[src/rtl/uart_tx_frame.sv]
// Purpose : UART serial transmitter: start bit, 5-8 data bits LSB first, optional parity, 1/1.5/2-bit stop.
// Latency : tx falls on the edge after accept; tx_done is a pulse div_l*(16*(1+N+P)+S) clocks after accept.
// Backpr.  : valid/ready; tx_ready is low for the whole frame, so tx_valid while busy is ignored.
//
// Ports:
//   clock, reset_n                           - system clock, asynchronous active-low reset
//   bps_div, data_size, stop_size, parity_check - line configuration, latched at accept
//   tx_data, tx_valid, tx_ready              - byte handshake
//   tx, tx_busy, tx_done                     - serial line, frame-in-progress flag, end-of-frame pulse
module uart_tx_frame #(
  parameter int OVERSAMPLE = 16,
  parameter bit IDLE_LEVEL = 1'b1
) (
  input  logic        clock,
  input  logic        reset_n,
  input  logic [15:0] bps_div,
  input  logic [3:0]  data_size,
  input  logic [5:0]  stop_size,
  input  logic [1:0]  parity_check,
  input  logic [7:0]  tx_data,
  input  logic        tx_valid,
  output logic        tx_ready,
  output logic        tx,
  output logic        tx_busy,
  output logic        tx_done
);

  typedef enum logic [2:0] {IDLE, START, DATA, PARITY, STOP} state_t;

  localparam logic [5:0] OS_LAST = 6'(OVERSAMPLE - 1);
  localparam logic [5:0] OS_BITS = 6'(OVERSAMPLE);

  state_t      state;
  logic [7:0]  data_l;
  logic [15:0] div_l;
  logic [3:0]  nbits;
  logic [5:0]  stop_l;
  logic [1:0]  par_l;
  logic [15:0] div_cnt;
  logic [5:0]  tick_cnt;
  logic [2:0]  bit_idx;

  logic        accept;
  logic        tick;
  logic        par_en;
  logic        par_bit;
  logic        par_x;
  logic [3:0]  ds_c;
  logic [5:0]  ss_c;
  logic [15:0] bd_c;

  // Configuration clamping applied to the values being latched.
  always_comb begin
    ds_c = (data_size < 4'd5) ? 4'd5 : ((data_size > 4'd8) ? 4'd8 : data_size);
    ss_c = (stop_size == 6'd0) ? OS_BITS : stop_size;
    bd_c = (bps_div < 16'd2) ? 16'd1 : bps_div;
  end

  always_comb begin
    accept = tx_valid && tx_ready;
    // div_l is never 0, so div_l-1 cannot wrap; div_l==1 ticks every clock.
    tick   = tx_busy && (div_cnt == div_l - 16'd1);
    par_en = (par_l == 2'b01) || (par_l == 2'b10);
  end

  // Parity covers only the nbits data bits actually sent; odd parity inverts.
  always_comb begin
    par_x = 1'b0;
    for (int i = 0; i < 8; i++) begin
      if (i < int'(nbits)) par_x = par_x ^ data_l[i];
    end
    par_bit = (par_l == 2'b01) ? ~par_x : par_x;
  end

  always_ff @(posedge clock or negedge reset_n) begin
    if (!reset_n) begin
      state    <= IDLE;
      data_l   <= 8'd0;
      div_l    <= 16'd1;
      nbits    <= 4'd8;
      stop_l   <= OS_BITS;
      par_l    <= 2'b00;
      div_cnt  <= 16'd0;
      tick_cnt <= 6'd0;
      bit_idx  <= 3'd0;
      tx       <= IDLE_LEVEL;
      tx_ready <= 1'b1;
      tx_busy  <= 1'b0;
      tx_done  <= 1'b0;
    end else begin
      tx_done <= 1'b0;

      if (tx_busy) begin
        div_cnt <= tick ? 16'd0 : div_cnt + 16'd1;
      end

      case (state)
        IDLE: begin
          tx <= IDLE_LEVEL;
          if (accept) begin
            data_l   <= tx_data;
            div_l    <= bd_c;
            nbits    <= ds_c;
            stop_l   <= ss_c;
            par_l    <= parity_check;
            div_cnt  <= 16'd0;
            tick_cnt <= 6'd0;
            bit_idx  <= 3'd0;
            tx       <= ~IDLE_LEVEL;
            tx_ready <= 1'b0;
            tx_busy  <= 1'b1;
            state    <= START;
          end
        end

        START: begin
          if (tick) begin
            if (tick_cnt == OS_LAST) begin
              tick_cnt <= 6'd0;
              bit_idx  <= 3'd0;
              tx       <= data_l[0];
              state    <= DATA;
            end else begin
              tick_cnt <= tick_cnt + 6'd1;
            end
          end
        end

        DATA: begin
          if (tick) begin
            if (tick_cnt == OS_LAST) begin
              tick_cnt <= 6'd0;
              if ({1'b0, bit_idx} == nbits - 4'd1) begin
                if (par_en) begin
                  tx    <= par_bit;
                  state <= PARITY;
                end else begin
                  tx    <= IDLE_LEVEL;
                  state <= STOP;
                end
              end else begin
                bit_idx <= bit_idx + 3'd1;
                tx      <= data_l[bit_idx + 3'd1];
              end
            end else begin
              tick_cnt <= tick_cnt + 6'd1;
            end
          end
        end

        PARITY: begin
          if (tick) begin
            if (tick_cnt == OS_LAST) begin
              tick_cnt <= 6'd0;
              tx       <= IDLE_LEVEL;
              state    <= STOP;
            end else begin
              tick_cnt <= tick_cnt + 6'd1;
            end
          end
        end

        STOP: begin
          if (tick) begin
            // stop_l may be 24 (1.5 bits), so the stop period is counted in ticks.
            if (tick_cnt == stop_l - 6'd1) begin
              tick_cnt <= 6'd0;
              tx_done  <= 1'b1;
              tx_ready <= 1'b1;
              tx_busy  <= 1'b0;
              state    <= IDLE;
            end else begin
              tick_cnt <= tick_cnt + 6'd1;
            end
          end
        end

        default: begin
          tx    <= IDLE_LEVEL;
          state <= IDLE;
        end
      endcase
    end
  end

endmodule
[config.mk]
export PLATFORM = ihp-sg13g2
export DESIGN_NAME = uart_tx_frame
export DESIGN_NICKNAME = d
export VERILOG_FILES = /design/src/rtl/uart_tx_frame.sv
export SDC_FILE = /design/constraint.sdc
export NUM_CORES = 1
export LEC_CHECK = 0
export BUFFER_PORTS_ARGS = -buffer_cell sg13g2_buf_2
export CAP_MARGIN = 20
export CORE_MARGIN = 30
export CORE_UTILIZATION = 62
export DETAILED_ROUTE_END_ITERATION = 10
export PLACE_DENSITY = 0.95
export SLEW_MARGIN = 5
export SYNTH_ARGS = -nofsm -noshare
export SYNTH_HDL_FRONTEND = slang
export SYNTH_SLANG_ARGS = --single-unit
[constraint.sdc]
create_clock -name clock -period 3.8 [get_ports clock]
set_input_delay 0.95 -clock clock [delete_from_list [all_inputs] [get_ports clock]]
set_output_delay 0.95 -clock clock [all_outputs]
set_load 0.01 [all_outputs]
==> results.py, run 1 <==
metrics = {
    "status": {
        "outcome": "complete, but fails checks",
        "failed_checks": "fanout limit",
    },
    "yosys": {
        "yosysTopAreaCell": "dfrbpq_1",
        "post-synth-top-count-cell": "dfrbpq_1",
        "netlist.area_leader.share": 0.431,
        "synth_common_cells": "68 x dfrbpq_1, 36 x mux2_1, 32 x nor2_1",
        "synth_ff_type": "dfrbpq_1",
        "synth_nets": 496,
        "ys_ff_latch": 68,
        "yosysSeqAreaShare": 0.431,
        "syn_avg_cell_area_um2": 16.9,
        "syn_area_um2": 7730,
        "ys_types": 37,
        "yosys-top-cells-area": "dfrbpq_1 43%, mux2_1 8.4%, xnor2_1 3.8%",
        "synth_warnings": 1,
        "syn-instance-count": 457,
    },
    "timing": {
        "tightest_slew_ns": 0.398,
        "finalSetupTns_ns": 0,
        "setup_viol": 0,
        "whs_ns": 0.316,
        "min_period_ns": 1.97,
        "hold_violations": 0,
        "post-route-period-util": 0.519,
        "relSlewSlack": 0.841,
        "rsz0062_at_grt": "no",
        "final_max_slew_viol_count": 0,
        "drv_fanout": 1,
        "finClkSkew_ns": 0.0106,
        "fmax_ghz": 0.507,
    },
    "clocking": {
        "cts-buffers-inserted": 17,
        "ctsLongestPathBuffers": 2,
        "cts_sinks": 68,
        "cts_setup_buffers": 0,
        "root_buffer": "buf_4",
        "clk_pin_slew_ns": 0.03,
        "cts_tree": "done",
        "clk-insertion-delay-late_ns": 0.34,
        "cts_hold_buf": 0,
        "htree_levels": 4,
        "cts.repair.resized": 0,
    },
    "routing": {
        "wl_metal4_um": 959,
        "dr.pass1.iters": 5,
        "drc_errors": 0,
        "dr_wl_metal3_um": 5430,
        "ant_nets": 0,
        "viasPerCell": 7.23,
        "totalWireLength_um": 14900,
        "vias": 3746,
        "drtIter0Drc": 330,
        "wl_metal2_um": 8500,
        "routedWlPerCell_um": 28.8,
    },
    "hold_path": {
        "worstHoldStart": "tx_ready",
        "holdPathStages": 1,
        "hp-class": "register to register",
        "holdPathEnd": "tx_ready",
    },
    "placement": {
        "dp_cells": 489,
        "portBuffers": 42,
        "dpl-instance-area_um2": 7940,
        "dp_hpwl_um": 10900,
        "gp_congestion": 0.472,
    },
    "layout": {
        "fin_cells": 518,
        "drive_above_1_share": 0.143,
        "post-route-util": 0.688,
        "final_cell_area_um2": 8400,
        "fin_nets": 547,
        "antenna_cells": 0,
        "areaGrowthSynthToFinish_pct": 8.56,
    },
    "setup_path": {
        "cpMostUsedCell": "buf_1",
        "critPathLaunchType": "register",
        "r2r_start": "div_l[3]",
        "cp-end-kind": "register",
        "reg2reg_depth": 9,
        "crit_fanout": 8,
        "required_ns": 4.01,
        "crit_chain": "nor4_2 > and3_1 > nand2_1 > a221oi_1 > nor2_2 > a21o_1 > buf_1 > buf_1 > nor2_1",
        "critPathKind": "register to register",
        "critPathArrivalTime_ns": 2.18,
        "critPathMaxStageDelay_ns": 0.28,
        "crit_slowest_cell": "a221oi_1",
        "r2r-end": "div_cnt[15]",
        "rrSetupSlack_ns": 1.83,
    },
    "run": {
        "drv_cap": 0,
    },
    "die": {
        "tapCellCount": 0,
        "core_area_um2": 12200,
        "start_util": 0.634,
        "num_rows": 29,
        "fp.dieW_um": 172,
        "ios": 43,
        "die_h_um": 172,
        "design.die.area_um2": 29500,
    },
    "global_route": {
        "grt_overflow_total": 0,
        "grt_first_pass_wirelength_um": 23700,
        "first_global_vias": 3554,
        "antenna_found_initial": 0,
        "grt.total_usage": 0.0712,
        "grt_max_degree": 17,
    },
    "power_and_ir_drop": {
        "p_leak_uw": 0.299,
        "ir_drop_mv": 2.85,
        "power_density_nw_per_um2": 331,
    },
}
-- routing by layer --
layer   part of all wire  vias up  GRT usage
Metal5           0.00087        -          0
Metal4             0.064        6    0.00108
Metal3              0.36      217     0.0924
Metal2              0.57     1752      0.204
Metal1                 -     1771          -
-- where the power goes --
group          switching, uW  total, uW  internal, uW
registers                208       1500          1290
clock network            213        540           327
logic                    329        733           404
-- registers in the layout (all words and copies together), names as in the netlist --
signal and flops:
nbits 4, stop_l 6, tick_cnt 6, data_l 8
div_cnt 16, state 3, bit_idx 3, tx_done 1
div_l 16, tx_ready 1, par_l 2, tx_busy 1
tx 1
-- area by class of cell --
| type | instances | area, um2 |
|---|---|---|
| inverters | 15 | 81.6 |
| flip-flops and latches | 68 | 3330 |
| repair buffers | 66 | 555 |
| fillers | 516 | 3810 |
| clock inverters | 12 | 65.3 |
| clock buffers | 17 | 392 |
| multi-input cells | 340 | 3970 |
-- stage by stage --
stage               setup slack [ns]  power (uW)
detailed placement              1.66        2220
finish                          1.83        2780
global placement                1.69        2160
global route                    1.74        2910
CTS                             1.85        2770
floorplan                       2.10        2040
-- kinds of logic (layout without fill, tap and decap cells) --
group,after synthesis,count (layout),share of synthesized area
simple gates,184,184,0.233
compound gates,74,74,0.101
flops,68,68,0.431
buf+inv,49,110,0.0558
mux,42,42,0.105
xor+xnor,40,40,0.0751
-- critical path: cells and delay by family, from the launching register on --
kind                   cells  cell delay, ns
DFF                        1            0.23
AOI/OAI and AO/OA          2            0.46
and+or+nand+nor            5            0.79
buffers and inverters      2            0.35
-- how the worst max path moves through the flow --
stage          startpoint  slack (ns)  cells after the start     endpoint
6_report         div_l[3]        1.83                      9  div_cnt[15]
4_1_cts          div_l[3]        1.85                      9  div_cnt[15]
3_3_place_gp      reset_n        1.69                      5    data_l[7]
2_1_floorplan    tx_valid        2.10                      4     div_l[3]
3_5_place_dp      reset_n        1.66                      5    data_l[5]
5_1_grt          div_l[3]        1.74                      9  div_cnt[15]
-- layout by cell type, fill, tap and decap left out, types with 14 or more instances in the layout --
cell type,synthesis,routed
dfrbpq_1,68,68
o21ai_1,27,27
nand2_1,18,18
buf_2,5,42
nor2b_1,14,14
xnor2_1,20,20
inv_1,15,27
mux2_1,36,36
a21o_1,17,17
xor2_1,20,20
a21oi_1,19,19
buf_1,21,24
nor2_1,32,32
nand2b_1,14,14
buf_8,4,16
nand3_1,19,19
(Power assumes the default switching activity.)
==> run 2: changes to the inputs <==
--- a/config.mk
+++ b/config.mk
@@ -5,12 +5,13 @@
 export SDC_FILE = /design/constraint.sdc
 export NUM_CORES = 1
 export LEC_CHECK = 0
+export ABC_AREA = 1
 export BUFFER_PORTS_ARGS = -buffer_cell sg13g2_buf_2
 export CAP_MARGIN = 20
 export CORE_MARGIN = 30
-export CORE_UTILIZATION = 62
+export CORE_UTILIZATION = 54
 export DETAILED_ROUTE_END_ITERATION = 10
-export PLACE_DENSITY = 0.95
+export PLACE_DENSITY = 0.9
 export SLEW_MARGIN = 5
 export SYNTH_ARGS = -nofsm -noshare
 export SYNTH_HDL_FRONTEND = slang
==> constraint.sdc (replaced) <==
create_clock -name clock -period 1.8 [get_ports clock]
set_input_delay 0.45 -clock clock [delete_from_list [all_inputs] [get_ports clock]]
set_output_delay 0.45 -clock clock [all_outputs]
set_load 0.01 [all_outputs]
==> results.py, run 2 <==
metrics = {
    "status": {
        "outcome": "complete, but fails checks",
        "failed_checks": "fanout limit, setup timing",
    },
    "timing": {
        "finClkSkew_ns": 0.00240,
        "tightest_slew_ns": 0.355,
        "drv_fanout": 1,
        "hold_violations": 0,
        "fin_ws_ns": -0.260,
        "fmax_ghz": 0.485,
        "relSlewSlack": 0.858,
        "post-route-period-util": 1.14,
        "final_max_slew_viol_count": 0,
        "setup_viol": 32,
        "rsz0062_at_grt": "yes",
        "min_period_ns": 2.06,
    },
    "layout": {
        "nFillCells": 603,
        "fin_cells": 649,
        "final_common_cell": "nand2_1",
        "fin_nets": 678,
        "drive_above_1_share": 0.227,
        "antenna_cells": 0,
        "final_cell_area_um2": 8950,
        "register_area_um2": 3340,
        "reg_top3": "div_cnt (16), div_l (16), data_l (8)",
        "multiInputGateArea_um2": 3660,
        "layout_common_cells": "87 x nand2_1, 72 x inv_1, 70 x nor2_1",
        "areaGrowthSynthToFinish_pct": 23.6,
    },
    "global_route": {
        "grt_overflow_total": 0,
        "grt.total_usage": 0.0658,
        "first_global_vias": 3759,
        "grt_first_pass_wirelength_um": 23600,
        "grt_max_degree": 17,
        "antenna_found_initial": 0,
    },
    "setup_path": {
        "worstSetupEndpoint": "tick_cnt[4]",
        "cp-end-kind": "register",
        "r2r-end": "tick_cnt[4]",
        "rrSetupSlack_ns": -0.26,
        "critPathKind": "register to register",
        "crit_fanout": 6,
        "crit_start": "div_l[0]",
        "required_ns": 2.01,
        "critPathArrivalTime_ns": 2.27,
        "reg2reg_depth": 18,
        "r2r_start": "div_l[0]",
        "critPathLaunchType": "register",
    },
    "die": {
        "fp.dieW_um": 176,
        "die_h_um": 176,
        "core_area_um2": 13100,
        "design.die.area_um2": 30900,
        "tapCellCount": 0,
        "num_rows": 30,
        "start_util": 0.554,
        "ios": 43,
    },
    "run": {
        "drv_cap": 0,
    },
    "clocking": {
        "cts_sinks": 68,
        "cts_tree": "done",
        "htree_levels": 4,
        "ctsLongestPathBuffers": 2,
        "clk-insertion-delay-late_ns": 0.33,
        "cts-buffers-inserted": 17,
        "clk_pin_slew_ns": 0.03,
        "cts_hold_buf": 0,
        "root_buffer": "buf_4",
    },
    "routing": {
        "vias": 3866,
        "drc_errors": 0,
        "ant_nets": 0,
        "routedWlPerCell_um": 23.5,
        "dr.pass1.iters": 5,
        "drtIter0Drc": 277,
        "viasPerCell": 5.96,
        "totalWireLength_um": 15300,
    },
    "yosys": {
        "ys_ff_latch": 68,
        "post-synth-top-count-cell": "nand2_1",
        "yosysTopAreaCell": "dfrbpq_1",
        "yosys-top-cells-area": "dfrbpq_1 46%, nand2_1 11%, nor2_1 7.7%",
        "synth_ff_type": "dfrbpq_1",
        "netlist.area_leader.share": 0.460,
        "syn_avg_cell_area_um2": 13.9,
        "synth_nets": 560,
        "synth_warnings": 1,
        "synth_common_cells": "109 x nand2_1, 77 x nor2_1, 68 x dfrbpq_1",
        "yosysSeqAreaShare": 0.460,
        "syn-instance-count": 521,
        "ys_types": 30,
        "syn_area_um2": 7240,
    },
    "power_and_ir_drop": {
        "total_power_uw": 6680,
        "power_density_nw_per_um2": 747,
        "p_leak_uw": 0.319,
        "ir_drop_mv": 11.1,
    },
    "placement": {
        "dp_hpwl_um": 11200,
        "gp_congestion": 0.531,
        "dpl-instance-area_um2": 8020,
        "dp_slack_ns": -0.150,
        "portBuffers": 42,
        "dp_cells": 614,
    },
    "hold_path": {
        "hp-class": "input pin to register",
    },
}
## run 2: cell type report
type | instances | area share
multi-input combinational | 375 | 0.409
sequential | 68 | 0.373
timing repair buffer | 114 | 0.128
clock buffer | 17 | 0.0438
inverter | 63 | 0.0393
clock inverter | 12 | 0.00730
## run 2: how the worst min path moves through the flow
stage                       from        end  depth (start not counted)  slack, ns
floorplan               tx_ready   tx_ready                          2       0.28
global placement              tx         tx                          2       0.29
detailed placement            tx         tx                          2       0.29
CTS                 stop_size[4]  stop_l[4]                          2       0.24
global route        stop_size[4]  stop_l[4]                          2       0.24
finish              stop_size[4]  stop_l[4]                          2       0.26
## run 2: critical path, stage by stage (launching register included)
cell      delay [ns]
dfrbpq_2        0.20
inv_4           0.03
nor3_2          0.08
nand4_1         0.16
nor3_2          0.12
nand4_1         0.11
buf_2           0.12
nor3_2          0.14
nand3_1         0.14
nand2_1         0.07
nand2_2         0.05
nor3_2          0.10
nand2_2         0.10
buf_2           0.10
nand2_2         0.05
nand3_1         0.13
buf_4           0.14
nand2_2         0.03
nand2_1         0.05
## run 2: cells by family (layout without fill, tap and decap cells)
| family | after synthesis | after routing | share of synthesized area |
|---|---|---|---|
| AO/OA/AOI/OAI | 55 | 55 | 0.0714 |
| XOR/XNOR | 29 | 29 | 0.0581 |
| buffers and inverters | 78 | 206 | 0.0692 |
| flip-flops | 68 | 68 | 0.460 |
| multiplexers | 9 | 9 | 0.0226 |
| AND/OR/NAND/NOR | 282 | 282 | 0.319 |
## run 2: routing by layer
| metal | global-route usage | vias to the layer above | wire length [um] |
|---|---|---|---|
| Metal4 | 0 | 2 | 613 |
| Metal1 | - | 1985 | - |
| Metal5 | 0 | - | 12 |
| Metal2 | 0.173 | 1754 | 8420 |
| Metal3 | 0.0982 | 125 | 6200 |
## run 2: power by group
part           total (uW)  internal [uW]  switching [uW]
sequential           3110           2790             319
combinational        2450           1100            1350
clock                1120            689             428
total                6680           4580            2100
## run 2: per-stage QoR
step                      hold WS [ns]  setup TNS (ns)  utilization
after floorplan                  0.276          -0.510            -
after global placement           0.287         -0.0955        0.613
after detailed placement         0.295           -1.88        0.614
after CTS                        0.242           -2.68        0.669
after global routing             0.237          -10.51        0.685
final                            0.261           -6.36        0.685
## run 2: timing repair
action	4_1_cts	5_1_grt
gates resized for setup	38	31
endpoints found under the setup margin	31	32
setup buffers	1	6
pin swaps	3	6
cloned	0	0
==> run 3: changes to the inputs <==
--- a/config.mk
+++ b/config.mk
@@ -8,10 +8,10 @@
 export ABC_AREA = 1
 export BUFFER_PORTS_ARGS = -buffer_cell sg13g2_buf_2
 export CAP_MARGIN = 20
-export CORE_MARGIN = 30
-export CORE_UTILIZATION = 54
+export CORE_MARGIN = 20
+export CORE_UTILIZATION = 50
 export DETAILED_ROUTE_END_ITERATION = 10
-export PLACE_DENSITY = 0.9
+export PLACE_DENSITY = 0.73
 export SLEW_MARGIN = 5
 export SYNTH_ARGS = -nofsm -noshare
 export SYNTH_HDL_FRONTEND = slang
==> results.py, run 3 (synthesis gave the netlist of run 2 again) <==
metrics = {
    "layout": {
        "layout_common_cells": "98 x nand2_1, 74 x inv_1, 71 x nor2_1",
        "final_common_cell": "nand2_1",
        "fin_nets": 676,
        "antenna_cells": 0,
        "reg_top3": "div_cnt (16), div_l (16), data_l (8)",
        "nFillCells": 743,
        "fin_cells": 650,
        "drive_above_1_share": 0.186,
        "areaGrowthSynthToFinish_pct": 21.4,
    },
    "global_route": {
        "antenna_found_initial": 0,
        "first_global_vias": 3715,
        "grt.total_usage": 0.0728,
        "grt_overflow_total": 0,
        "grt_first_pass_wirelength_um": 22000,
        "grt_max_degree": 17,
    },
    "status": {
        "outcome": "complete, but fails checks",
        "failed_checks": "fanout limit, setup timing",
    },
    "timing": {
        "setup_viol": 31,
        "post-route-period-util": 1.10,
        "rsz0062_at_grt": "yes",
        "fmax_ghz": 0.505,
        "relSlewSlack": 0.867,
        "whs_ns": 0.257,
        "fin_ws_ns": -0.182,
        "final_max_slew_viol_count": 0,
        "hold_violations": 0,
        "drv_fanout": 1,
        "tightest_slew_ns": 0.333,
        "finClkSkew_ns": 0.00672,
        "min_period_ns": 1.98,
    },
    "hold_path": {
        "hp-class": "input pin to register",
    },
    "setup_path": {
        "crit_fanout": 5,
        "critPathArrivalTime_ns": 2.20,
        "cpMostUsedCell": "nor3_2",
        "crit_slowest_cell": "dfrbpq_2",
        "crit_chain": "nor3_2 > nand4_1 > nor3_2 > nand4_1 > buf_2 > nor3_2 > nand3_1 > nand2_1 > nand2_1 > nor3_2 > nand2_2 > a21oi_2 > buf_2 > buf_1 > nand4_1 > nand2_1",
        "path_buf_inv": 3,
        "cp-end-kind": "register",
        "cp_top_family": "simple AND/OR/NAND/NOR gates",
        "required_ns": 2.02,
        "critPathMaxStageDelay_ns": 0.20,
        "critPathKind": "register to register",
        "critPathLaunchType": "register",
    },
    "run": {
        "drv_cap": 0,
    },
    "routing": {
        "totalWireLength_um": 13400,
        "vias": 3688,
        "ant_nets": 0,
        "wl_metal4_um": 307,
        "dr_wl_metal3_um": 5800,
        "wl_metal2_um": 7280,
        "viasPerCell": 5.67,
        "dr.pass1.iters": 4,
        "routedWlPerCell_um": 20.6,
        "drtIter0Drc": 191,
        "drc_errors": 0,
    },
    "clocking": {
        "clk-insertion-delay-late_ns": 0.34,
        "cts_hold_buf": 0,
        "ctsLongestPathBuffers": 2,
        "cts_sinks": 68,
        "clk_pin_slew_ns": 0.03,
        "cts-buffers-inserted": 17,
        "root_buffer": "buf_4",
        "htree_levels": 4,
        "cts_tree": "done",
    },
    "die": {
        "core_area_um2": 14100,
        "ios": 43,
        "tapCellCount": 0,
        "die_h_um": 160,
        "num_rows": 31,
        "fp.dieW_um": 160,
        "start_util": 0.515,
        "design.die.area_um2": 25700,
    },
    "placement": {
        "dp_cells": 613,
        "gp_congestion": 0.500,
        "dp_slack_ns": -0.146,
        "portBuffers": 42,
        "dp_hpwl_um": 10400,
    },
    "power_and_ir_drop": {
        "ir_drop_mv": 7.53,
        "p_leak_uw": 0.379,
        "power_density_nw_per_um2": 737,
    },
}
run 3: changes by cell type in the layout (fill, tap and decap cells not counted), sizes merged:
cell  delta
buf      +1
run 3: worst reg2reg max path: cells and delay by family (launching register included):
| family | cells | stage delay [ns] |
|---|---|---|
| DFF | 1 | 0.20 |
| and+or+nand+nor | 12 | 1.25 |
| AOI/OAI and AO/OA | 1 | 0.09 |
| buffers and inverters | 3 | 0.30 |
run 3: per-stage QoR:
| stage | utilization | cell area (um2) | total power, uW | setup TNS [ns] |
|---|---|---|---|---|
| finish | 0.625 | 8790 | 6480 | -4.01 |
| global route | 0.625 | 8790 | 6870 | -8.55 |
| CTS | 0.622 | 8750 | 6460 | -2.30 |
| detailed placement | 0.570 | 8010 | 5170 | -2.58 |
| global placement | 0.570 | 8010 | 5110 | -0.206 |
| floorplan | - | 7260 | 4620 | -0.510 |
run 3: power breakdown:
part	switching [uW]	total, uW	internal, uW
registers	311	3100	2790
logic	1210	2220	1010
clock network	453	1160	708
run 3: metal layers:
layer,track usage,up-vias,part of all wire
Metal5,0,-,0
Metal1,-,1982,-
Metal4,0.000353,0,0.023
Metal2,0.184,1637,0.54
Metal3,0.115,69,0.43
run 3: worst paths after layout:
path / from / end / slack [ns] / cells past startpoint
worst max-delay path: div_l[1] / state[2] / -0.18 / 16
worst min-delay path: stop_size[4] / stop_l[4] / 0.26 / 2
worst max register to register: div_l[1] / state[2] / -0.18 / 16
worst min register to register: tx / tx / 0.30 / 2
max in group asynchronous: reset_n / div_cnt[4] / 1.00 / 3
min in group asynchronous: reset_n / div_l[11] / 0.35 / 1
run 3: timing repair:
action | in CTS | in global routing
hold endpoints to repair | 0 | 0
gates resized for setup | 31 | 7
setup endpoints to repair | 32 | 32
setup buffers | 4 | 3
pin swaps | 3 | 6
run 3: layout make-up:
| class | instances | area, um2 | share of cell area |
|---|---|---|---|
| clock buffers | 20 | 414 | 0.0470 |
| clock inverters | 12 | 65.3 | 0.00743 |
| inverters | 63 | 348 | 0.0396 |
| multi-input cells | 375 | 3600 | 0.409 |
| flip-flops and latches | 68 | 3330 | 0.379 |
| repair buffers | 112 | 1030 | 0.118 |
